<file path="config.mk">
export PLATFORM = ihp-sg13g2
export DESIGN_NAME = wm_preset_sequencer
export DESIGN_NICKNAME = d
export VERILOG_FILES = /design/src/rtl/wm_pkg.sv /design/src/rtl/wm_preset_bank.sv /design/src/rtl/wm_preset_sequencer.sv
export SDC_FILE = /design/constraint.sdc
export NUM_CORES = 1
export LEC_CHECK = 0
export BUFFER_PORTS_ARGS = -buffer_cell sg13g2_buf_2
export CAP_MARGIN = 25
export CORE_ASPECT_RATIO = 1.4
export CORE_MARGIN = 24
export CORE_UTILIZATION = 42
export DETAILED_ROUTE_END_ITERATION = 16
export SYNTH_ARGS = -nofsm -noshare
export SYNTH_HDL_FRONTEND = slang
export SYNTH_HIERARCHICAL = 1
export SYNTH_SLANG_ARGS = --single-unit
</file>
<file path="constraint.sdc">
create_clock -name clk -period 3 [get_ports clk]
set_input_delay 0.75 -clock clk [delete_from_list [all_inputs] [get_ports clk]]
set_output_delay 0.75 -clock clk [all_outputs]
set_load 0.03 [all_outputs]
</file>
<file path="src/rtl/wm_pkg.sv">
// Shared definitions for the washing-machine preset sequencer: phase codes and run-state type.
package wm_pkg;

   localparam logic [1:0] PH_IDLE  = 2'd0;
   localparam logic [1:0] PH_WASH  = 2'd1;
   localparam logic [1:0] PH_RINSE = 2'd2;
   localparam logic [1:0] PH_SPIN  = 2'd3;

   // State codes equal the phase codes so the phase output is the state itself.
   typedef enum logic [1:0] {
      ST_IDLE  = PH_IDLE,
      ST_WASH  = PH_WASH,
      ST_RINSE = PH_RINSE,
      ST_SPIN  = PH_SPIN
   } state_t;

endpackage

</file>
<file path="src/rtl/wm_preset_bank.sv">
// NUM_PRESETS x {wash, rinse, spin, cloth} register array with one write port and a combinational read mux.
module wm_preset_bank
   import wm_pkg::*;
#(
   parameter int NUM_PRESETS = 4,
   parameter int FIELD_W     = 5
) (
   input  logic                           clk,
   input  logic                           rst_n,
   input  logic [$clog2(NUM_PRESETS)-1:0] sel,
   input  logic                           wr_en,
   input  logic [FIELD_W-1:0]             wash_in,
   input  logic [FIELD_W-1:0]             rinse_in,
   input  logic [FIELD_W-1:0]             spin_in,
   input  logic [FIELD_W-1:0]             cloth_in,
   output logic [FIELD_W-1:0]             wash_out,
   output logic [FIELD_W-1:0]             rinse_out,
   output logic [FIELD_W-1:0]             spin_out,
   output logic [FIELD_W-1:0]             cloth_out
);

   typedef struct packed {
      logic [FIELD_W-1:0] wash;
      logic [FIELD_W-1:0] rinse;
      logic [FIELD_W-1:0] spin;
      logic [FIELD_W-1:0] cloth;
   } preset_t;

   preset_t mem [NUM_PRESETS];

   always_ff @(posedge clk or negedge rst_n) begin
      if (!rst_n) begin
         for (int unsigned i = 0; i < NUM_PRESETS; i++) mem[i] <= '0;
      end else if (wr_en) begin
         mem[sel] <= '{wash: wash_in, rinse: rinse_in, spin: spin_in, cloth: cloth_in};
      end
   end

   assign wash_out  = mem[sel].wash;
   assign rinse_out = mem[sel].rinse;
   assign spin_out  = mem[sel].spin;
   assign cloth_out = mem[sel].cloth;

endmodule

</file>
<file path="src/rtl/wm_preset_sequencer.sv">
// Preset store plus wash/rinse/spin run controller with prescaled countdown.
// Optional feature: define WM_PAUSE_EN to add the pause input that stalls an active run.
module wm_preset_sequencer
   import wm_pkg::*;
#(
   parameter int NUM_PRESETS = 4,
   parameter int FIELD_W     = 5,
   parameter int PRESCALE    = 1,
   parameter int CLOTH_MAX   = 20
) (
   input  logic                           clk,
   input  logic                           rst_n,
   input  logic [$clog2(NUM_PRESETS)-1:0] sel,
   input  logic                           wr_en,
   input  logic [FIELD_W-1:0]             wash_in,
   input  logic [FIELD_W-1:0]             rinse_in,
   input  logic [FIELD_W-1:0]             spin_in,
   input  logic [FIELD_W-1:0]             cloth_in,
   output logic [FIELD_W-1:0]             wash_out,
   output logic [FIELD_W-1:0]             rinse_out,
   output logic [FIELD_W-1:0]             spin_out,
   output logic [FIELD_W-1:0]             cloth_out,
   input  logic                           start,
   input  logic                           abort,
`ifdef WM_PAUSE_EN
   input  logic                           pause,
`endif
   output logic                           busy,
   output logic [1:0]                     phase,
   output logic [FIELD_W-1:0]             remaining,
   output logic                           done,
   output logic                           err
);

   localparam int PW = (PRESCALE > 1) ? $clog2(PRESCALE) : 1;

   // Cloth only gates acceptance, so the run snapshot keeps just the durations.
   typedef struct packed {
      logic [FIELD_W-1:0] wash;
      logic [FIELD_W-1:0] rinse;
      logic [FIELD_W-1:0] spin;
   } run_t;

   run_t               rd, snap_q, snap_d;
   state_t             state_q, state_d, nxt;
   logic [FIELD_W-1:0] rem_q, rem_d;
   logic [PW-1:0]      pre_q, pre_d;
   logic               done_q, done_d, err_q, err_d;
   logic               stall, tick;

   wm_preset_bank #(.NUM_PRESETS(NUM_PRESETS), .FIELD_W(FIELD_W)) u_bank (
      .clk(clk), .rst_n(rst_n), .sel(sel), .wr_en(wr_en),
      .wash_in(wash_in), .rinse_in(rinse_in), .spin_in(spin_in), .cloth_in(cloth_in),
      .wash_out(wash_out), .rinse_out(rinse_out), .spin_out(spin_out), .cloth_out(cloth_out)
   );

   assign rd = '{wash: wash_out, rinse: rinse_out, spin: spin_out};

`ifdef WM_PAUSE_EN
   assign stall = pause;
`else
   assign stall = 1'b0;
`endif

   // First phase after 'cur' with a nonzero duration; ST_IDLE when none is left.
   function automatic state_t next_phase(input state_t cur, input run_t p);
      if (cur == ST_IDLE && p.wash != '0) return ST_WASH;
      if ((cur == ST_IDLE || cur == ST_WASH) && p.rinse != '0) return ST_RINSE;
      if (cur != ST_SPIN && p.spin != '0) return ST_SPIN;
      return ST_IDLE;
   endfunction

   function automatic logic [FIELD_W-1:0] duration(input state_t s, input run_t p);
      case (s)
         ST_WASH:  return p.wash;
         ST_RINSE: return p.rinse;
         ST_SPIN:  return p.spin;
         default:  return '0;
      endcase
   endfunction

   assign tick = (pre_q == PW'(PRESCALE - 1));

   always_ff @(posedge clk or negedge rst_n) begin
      if (!rst_n) begin
         state_q <= ST_IDLE;
         snap_q  <= '0;
         rem_q   <= '0;
         pre_q   <= '0;
         done_q  <= 1'b0;
         err_q   <= 1'b0;
      end else begin
         state_q <= state_d;
         snap_q  <= snap_d;
         rem_q   <= rem_d;
         pre_q   <= pre_d;
         done_q  <= done_d;
         err_q   <= err_d;
      end
   end

   always_comb begin
      state_d = state_q;
      snap_d  = snap_q;
      rem_d   = rem_q;
      pre_d   = pre_q;
      done_d  = 1'b0;
      err_d   = 1'b0;
      nxt     = ST_IDLE;
      if (state_q == ST_IDLE) begin
         if (start && !abort) begin
            if (int'(cloth_out) > CLOTH_MAX) begin
               err_d = 1'b1;
            end else begin
               snap_d = rd;
               nxt    = next_phase(ST_IDLE, rd);
               if (nxt == ST_IDLE) begin
                  done_d = 1'b1;
               end else begin
                  state_d = nxt;
                  rem_d   = duration(nxt, rd);
                  pre_d   = '0;
               end
            end
         end
      end else if (abort) begin
         state_d = ST_IDLE;
         rem_d   = '0;
         pre_d   = '0;
      end else if (!stall) begin
         if (tick) begin
            pre_d = '0;
            if (rem_q == FIELD_W'(1)) begin
               nxt     = next_phase(state_q, snap_q);
               state_d = nxt;
               rem_d   = duration(nxt, snap_q);
               done_d  = (nxt == ST_IDLE);
            end else begin
               rem_d = rem_q - FIELD_W'(1);
            end
         end else begin
            pre_d = pre_q + PW'(1);
         end
      end
   end

   assign busy      = (state_q != ST_IDLE);
   assign phase     = state_q;
   assign remaining = rem_q;
   assign done      = done_q;
   assign err       = err_q;

endmodule

</file>
==> impl_metrics.tcl, run 1 <==
set metrics [dict create \
    io_buffers 56 \
    post-route-period-util_pct 79.8 \
    rr_worst_depth 6 \
    path_class "input port to output port" \
    clock-sinks 104 \
    crit_chain "buf_2 -> buf_2 -> mux4_1 -> buf_2" \
    area_growth_pct 14.8 \
    ant_nets 0 \
    drtIter0Drc 136 \
    wl_metal3_um 7560 \
    fp.coreArea_sq_um 21100 \
    drt-pass1-iter-count 4 \
    r2r_start "u_bank/mem[1]" \
    maxCapViolations 0 \
    hold_depth 1 \
    whs_ns 0.316 \
    r2r_end "snap_q[0]" \
    final_nets 481 \
    grt_max_degree 17 \
    hold_violations 0 \
    hp-start "snap_q[10]" \
    gr-total-overflow 0 \
    ys_seq_area_share_pct 56.2 \
    crit_arrival_ns 1.64 \
    ys_top_cells_by_area "dfrbpq_1 (56%), mux2_1 (19%), mux4_1 (8.4%)" \
    grt_pass1_vias 3556 \
    holdBufCountCts 0 \
    drv_slew 0 \
    cts_buffers 17 \
    status "finished, violations left" \
    synth_area_sq_um 9060 \
    finalWirelength_um 16800 \
    leakagePower_nw 745 \
    root_buffer "buf_8" \
    ys_ff_latch 104 \
    cp_max_fo 8 \
    syn_avg_cell_area_sq_um 25.2 \
    n_tap_cell 0 \
    cpMostUsedCell "buf_2" \
    hold_class "flop to flop" \
    power_mw 4.48 \
    dieArea_sq_um 38200 \
    initial_utilization_pct 43.0 \
    drv_fanout 1 \
    yosysMostFrequentCell "dfrbpq_1" \
    viasPerCell 7.09 \
    clk_latency_ns 0.30 \
    grt_first_pass_wirelength_um 25600 \
    final.min_clock_period_ns 2.39 \
    track_usage_pct 6.17 \
    synth_flop_cell "dfrbpq_1" \
    drc 0 \
    finalClockSkew_ns 0.00938 \
    fill_cells 1129 \
    postCtsSetupBuffers 0 \
    tns_ns 0 \
    utilization_pct 49.4 \
    crit_required_ns 2.25 \
    synth_top_area_share_pct 56.2 \
    critPathMaxStageDelay_ns 0.38 \
    dp_hpwl_um 12900 \
    io_pins 57 \
    violations "max-fanout violations" \
    crit_slowest_cell "mux4_1" \
    rrSetupSlack_ns 1.39 \
    syn_nets 386 \
    min_to "snap_q[10]" \
    ir_worst_vdd_mv 6.05 \
    maxSlewHeadroom_pct 83.6 \
    die_w_um 172 \
    drive_above_1_share_pct 18.7 \
    ys_types 32 \
    netlist_instances 359 \
    clockBufferDepth 2 \
    worst_setup_path_start_kind "input port" \
    setup_viol 0 \
    cts_tree "done" \
    clk_pin_slew_ns 0.03 \
    max_freq_ghz 0.418 \
    diodes 0 \
    endpoint_kind "output port" \
    metal2Wirelength_um 8810 \
    h-tree-depth 4 \
    antenna_found_initial 0 \
    rows 45 \
    dr_wl_metal4_um 479 \
    synthTopCellsByCount "dfrbpq_1 (104), mux2_1 (94), mux4_1 (20), o21ai_1 (13), nor2_1 (12)" \
    powerDensity_nw_per_um2 431 \
    ctsResizeCount 0 \
    tightest_slew_ns 0.412 \
    gp_congestion 0.484 \
    yosysWarnings 4 \
    wire_per_inst_um 36.6 \
    fp.dieH_um 222 \
    yosysTopAreaCell "dfrbpq_1" \
    rsz0062_at_grt "false" \
    num_vias 3262 \
]
-- per-stage QoR --
| step | instances | setup slack (ns) | area (sq um) |
|---|---|---|---|
| global route | 460 | 0.559 | 10400 |
| CTS | 460 | 0.594 | 10400 |
| global placement | 435 | 0.519 | 9610 |
| floorplan | 359 | 0.732 | 9060 |
| finish | 460 | 0.607 | 10400 |
| detailed placement | 435 | 0.504 | 9610 |
-- worst max-delay path, delay by kind of cell --
kind | cells | cell delay, ns
buffers and inverters | 3 | 0.50
muxes | 1 | 0.38
-- how the worst max path moves through the flow --
stage / startpoint / endpoint / depth (start not counted)
4_1_cts: sel[0] / wash_out[1] / 4
2_1_floorplan: sel[0] / remaining[0] / 8
6_report: sel[0] / wash_out[1] / 4
3_5_place_dp: sel[0] / snap_q[0] / 8
3_3_place_gp: sel[0] / snap_q[0] / 8
5_1_grt: sel[0] / wash_out[1] / 4
-- where the power goes --
part | switching [mW] | internal, mW
registers | 0.149 | 2.30
logic | 0.435 | 0.395
clock network | 0.398 | 0.806
total | 0.983 | 3.50
-- layout by cell type, fill, tap and decap left out, drive strengths merged, types with 3 or more instances in the layout --
| master | instances |
|---|---|
| a21oi | 7 |
| nor2 | 13 |
| mux4 | 20 |
| nor3 | 5 |
| nand2 | 10 |
| nand2b | 4 |
| o21ai | 13 |
| inv | 19 |
| dfrbpq | 104 |
| nand3 | 5 |
| a22oi | 8 |
| a21o | 11 |
| nand4 | 3 |
| mux2 | 95 |
| nor4 | 8 |
| or4 | 5 |
| nor2b | 7 |
| a221oi | 6 |
| buf | 109 |
-- kinds of logic after synthesis --
group                  synth area share (%)
DFF                                    56.2
and+or+nand+nor                        7.47
AOI/OAI and AO/OA                      5.46
buffers and inverters                  3.40
muxes                                  27.4
-- state kept, by name, summed over array words and instances, names as in the netlist --
name	count
done	1
err	1
phase	2
remaining	5
snap_q	15
u_bank/mem	80
-- area by class of cell --
cell class                      instances  area [sq um]  area share, %
Clock buffer                           17           749           7.20
Clock inverter                          8          43.5          0.418
Inverter                               11          65.3          0.628
Multi-Input combinational cell        228          3660           35.2
Sequential cell                       104          5090           49.0
Timing Repair Buffer                   92           795           7.64
-- metal layers --
layer | global-route usage (%) | share of wire, % | vias up
Metal4 | 0.211 | 2.8 | 0
Metal1 | - | - | 1649
Metal3 | 9.81 | 45 | 78
Metal2 | 15.2 | 52 | 1535
Metal5 | 0 | 0 | -
(Power assumes the default switching activity.)
==> run 2: changes to the inputs <==
==> constraint.sdc (replaced) <==
create_clock -name clk -period 2 [get_ports clk]
set_input_delay 0.5 -clock clk [delete_from_list [all_inputs] [get_ports clk]]
set_output_delay 0.5 -clock clk [all_outputs]
set_load 0.03 [all_outputs]
==> impl_metrics.tcl, run 2 (synthesized netlist as in run 1, its figures left out) <==
set metrics [dict create \
    status "finished, violations left" \
    violations "max-fanout violations" \
    leakagePower_nw 723 \
    wire_per_inst_um 35.0 \
    n_tap_cell 0 \
    powerDensity_nw_per_um2 631 \
    drive_above_1_share_pct 20.5 \
    worst_setup_path_start_kind "input port" \
    largest_reg_flops 80 \
    io_buffers 56 \
    crit_arrival_ns 1.29 \
    place_inst 463 \
    num_vias 3359 \
    root_buffer "buf_8" \
    ctsResizeCount 0 \
    drt-pass1-iter-count 4 \
    antenna_found_initial 0 \
    endpoint_kind "output port" \
    finalClockSkew_ns 0.00541 \
    clock-sinks 104 \
    gp_congestion 0.477 \
    clockBufferDepth 2 \
    hp-start "u_bank/mem[21]" \
    layout_commonest_cell "dfrbpq_1" \
    cts_buffers 17 \
    path_class "input port to output port" \
    ir_worst_vdd_mv 7.34 \
    cp_max_fo 8 \
    final.min_clock_period_ns 1.79 \
    whs_ns 0.316 \
    grt_first_pass_wirelength_um 26300 \
    initial_utilization_pct 43.0 \
    postCtsSetupBuffers 0 \
    dieArea_sq_um 38200 \
    gr-total-overflow 0 \
    cts_tree "done" \
    r2r_start "u_bank/mem[1]" \
    tightest_slew_ns 0.399 \
    viasPerCell 6.88 \
    place_area_sq_um 9960 \
    holdBufCountCts 0 \
    diodes 0 \
    clk_pin_slew_ns 0.03 \
    power_mw 6.78 \
    post-route-period-util_pct 89.7 \
    drv_slew 0 \
    crit_start "sel[1]" \
    drv_fanout 1 \
    hold_class "flop to flop" \
    clk_latency_ns 0.30 \
    finalWirelength_um 17100 \
    maxSlewHeadroom_pct 84.1 \
    h-tree-depth 4 \
    tns_ns 0 \
    final_nets 509 \
    hold_violations 0 \
    rrSetupSlack_ns 0.63 \
    die_w_um 172 \
    fp.dieH_um 222 \
    drtIter0Drc 150 \
    track_usage_pct 6.24 \
    final_cell_mix "dfrbpq_1 (104), mux2_1 (94), buf_2 (66)" \
    ant_nets 0 \
    grt_max_degree 17 \
    rsz0062_at_grt "false" \
    final_cells 488 \
    dp_hpwl_um 13600 \
    regMostFlops "u_bank/mem" \
    fin_area_sq_um 10800 \
    drc 0 \
    area_growth_pct 18.7 \
    maxCapViolations 0 \
    grt_pass1_vias 3709 \
    rows 45 \
    io_pins 57 \
    crit_required_ns 1.50 \
    fp.coreArea_sq_um 21100 \
    max_freq_ghz 0.557 \
    setup_viol 0 \
]
run 2: changes by cell type in the layout (fill, tap and decap cells not counted), sizes merged:
cell / previous run / this run
buf: 109 / 137
run 2: critical path: stages:
cell and delay (ns):
buf_2 0.14, buf_8 0.13, buf_1 0.10, mux4_1 0.17, buf_1 0.12, buf_2 0.13
run 2: routing by layer:
metal	routed length, um	track usage (%)	vias to the layer above
Metal2	9040	16.1	1561
Metal4	784	0.305	2
Metal3	7220	9.33	89
Metal5	19	0	-
Metal1	-	-	1707
run 2: metrics by stage:
stage               util (%)  setup slack [ns]
finish                  51.1             0.205
global route            51.1             0.132
CTS                     51.1             0.185
detailed placement      47.3            0.0380
global placement        47.3            0.0618
floorplan                  -           0.00595
run 2: worst paths after layout:
path,to,cells past startpoint
worst max-delay path,spin_out[2],6
worst min-delay path,u_bank/mem[21],1
worst max register to register,snap_q[0],7
worst min register to register,u_bank/mem[21],1
max in group asynchronous,snap_q[14],3
min in group asynchronous,u_bank/mem[26],1
run 2: final cells by class:
cell class,count,area [sq um]
multi-input cells,228,3660
fillers,1139,10300
clock inverters,8,43.5
inverters,11,65.3
flip-flops and latches,104,5090
repair buffers,120,1140
clock buffers,17,749
run 2: report_power, final:
group,internal [mW],switching [mW]
Clock,1.21,0.591
Sequential,3.45,0.227
Combinational,0.643,0.663
==> run 3: changes to the inputs <==
--- a/config.mk
+++ b/config.mk
@@ -13,5 +13,4 @@
 export DETAILED_ROUTE_END_ITERATION = 16
 export SYNTH_ARGS = -nofsm -noshare
 export SYNTH_HDL_FRONTEND = slang
-export SYNTH_HIERARCHICAL = 1
 export SYNTH_SLANG_ARGS = --single-unit
==> impl_metrics.tcl, run 3 <==
set metrics [dict create \
    violations "max-fanout violations" \
    io_buffers 56 \
    antenna_found_initial 0 \
    tns_ns 0 \
    die_w_um 173 \
    clk_pin_slew_ns 0.03 \
    maxSlewHeadroom_pct 84.0 \
    viasPerCell 6.85 \
    synth_flop_cell "dfrbpq_1" \
    path_class "input port to output port" \
    ctsResizeCount 0 \
    hold_class "flop to flop" \
    root_buffer "buf_8" \
    holdBufCountCts 0 \
    syn_avg_cell_area_sq_um 24.7 \
    ir_worst_vdd_mv 9.25 \
    clockBufferDepth 2 \
    track_usage_pct 6.27 \
    powerDensity_nw_per_um2 650 \
    dp_hpwl_um 13800 \
    place_inst 471 \
    ys_seq_area_share_pct 55.4 \
    layout_commonest_cell "dfrbpq_1" \
    yosysTopAreaCell "dfrbpq_1" \
    rsz0062_at_grt "false" \
    cts_tree "done" \
    crit_arrival_ns 1.35 \
    gp_congestion 0.500 \
    endpoint_kind "output port" \
    place_area_sq_um 9950 \
    synth_top_area_share_pct 55.4 \
    crit_required_ns 1.50 \
    final_cells 496 \
    leakagePower_nw 735 \
    num_vias 3399 \
    hold_violations 0 \
    final_cell_mix "dfrbpq_1 (104), mux2_1 (96), buf_2 (62)" \
    drive_above_1_share_pct 18.5 \
    final.min_clock_period_ns 1.85 \
    ys_top_cells_by_area "dfrbpq_1 (55%), mux2_1 (19%), mux4_1 (8.3%)" \
    cp_max_fo 8 \
    wire_per_inst_um 35.3 \
    post-route-period-util_pct 92.4 \
    rrSetupSlack_ns 0.48 \
    ys_ff_latch 104 \
    max_freq_ghz 0.541 \
    syn_nets 400 \
    clk_latency_ns 0.30 \
    initial_utilization_pct 43.3 \
    dieArea_sq_um 38600 \
    ys_types 35 \
    netlist_instances 373 \
    fp.coreArea_sq_um 21200 \
    drt-pass1-iter-count 4 \
    drv_slew 0 \
    tightest_slew_ns 0.400 \
    regMostFlops "u_bank.mem" \
    yosysWarnings 1 \
    ant_nets 0 \
    n_tap_cell 0 \
    final_nets 517 \
    rr_worst_depth 6 \
    crit_slowest_cell "mux4_1" \
    fin_area_sq_um 10700 \
    critPathMaxStageDelay_ns 0.24 \
    yosysMostFrequentCell "dfrbpq_1" \
    grt_pass1_vias 3757 \
    h-tree-depth 4 \
    gr-total-overflow 0 \
    hold_depth 1 \
    drtIter0Drc 132 \
    io_pins 57 \
    grt_first_pass_wirelength_um 27000 \
    worst_setup_path_start_kind "input port" \
    rows 45 \
    maxCapViolations 0 \
    drv_fanout 1 \
    status "finished, violations left" \
    fp.dieH_um 223 \
    area_growth_pct 16.8 \
    largest_reg_flops 80 \
    finalWirelength_um 17500 \
    cts_buffers 17 \
    synth_area_sq_um 9200 \
    postCtsSetupBuffers 0 \
    diodes 0 \
    finalClockSkew_ns 0.00405 \
    clock-sinks 104 \
    setup_viol 0 \
    crit_chain "buf_2 -> buf_8 -> buf_1 -> mux4_1 -> buf_1 -> buf_2" \
    drc 0 \
    grt_max_degree 17 \
    synthTopCellsByCount "dfrbpq_1 (104), mux2_1 (96), o21ai_1 (21), mux4_1 (20), inv_1 (16)" \
]
-- run 3: final cells by class --
type                       count  area [sq um]
fill                        1146         10500
sequential                   104          5090
multi-input combinational    228          3630
timing repair buffer         122          1120
clock buffer                  17           749
inverter                      17          94.3
clock inverter                 8          43.5
-- run 3: path summary, 6_finish.rpt --
path / startpoint / to
min in group asynchronous: rst_n / u_bank.mem[71]
max in group asynchronous: rst_n / u_bank.mem[75]
min: u_bank.mem[15] / u_bank.mem[15]
min reg2reg: u_bank.mem[15] / u_bank.mem[15]
max: sel[1] / spin_out[0]
max reg2reg: remaining[2] / remaining[2]
-- run 3: kinds of logic after synthesis --
| kind of cell | Yosys count | share of synthesized area, % |
|---|---|---|
| xor+xnor | 1 | 0.158 |
| buf+inv | 41 | 5.07 |
| flops | 104 | 55.4 |
| compound gates | 43 | 4.71 |
| simple gates | 68 | 7.42 |
| mux | 116 | 27.2 |
-- run 3: layer usage --
metal | vias to the layer above | share of wire, % | wire (um) | track usage, %
Metal5 | - | 0 | 0 | 0
Metal4 | 0 | 2.8 | 490 | 0
Metal3 | 48 | 41 | 7270 | 9.34
Metal2 | 1630 | 56 | 9760 | 16.7
Metal1 | 1721 | - | - | -
-- run 3: critical path, delay by kind of cell --
| family | cells | cell delay (ns) |
|---|---|---|
| muxes | 1 | 0.24 |
| buffers and inverters | 5 | 0.60 |
-- run 3: power by group --
group / internal [mW] / switching, mW
clock: 1.21 / 0.609
combinational: 0.695 / 0.774
sequential: 3.47 / 0.232
total: 5.37 / 1.62
-- run 3: through the flow --
| step | setup slack [ns] | hold slack [ns] | total power, mW | util (%) |
|---|---|---|---|---|
| CTS | 0.143 | 0.319 | 7.04 | 50.6 |
| global route | 0.109 | 0.326 | 7.27 | 50.6 |
| detailed placement | 0.0353 | 0.310 | 5.21 | 46.9 |
| finish | 0.151 | 0.316 | 6.99 | 50.6 |
| global placement | 0.0362 | 0.308 | 5.19 | 46.9 |
| floorplan | 0.162 | 0.298 | 4.68 | - |
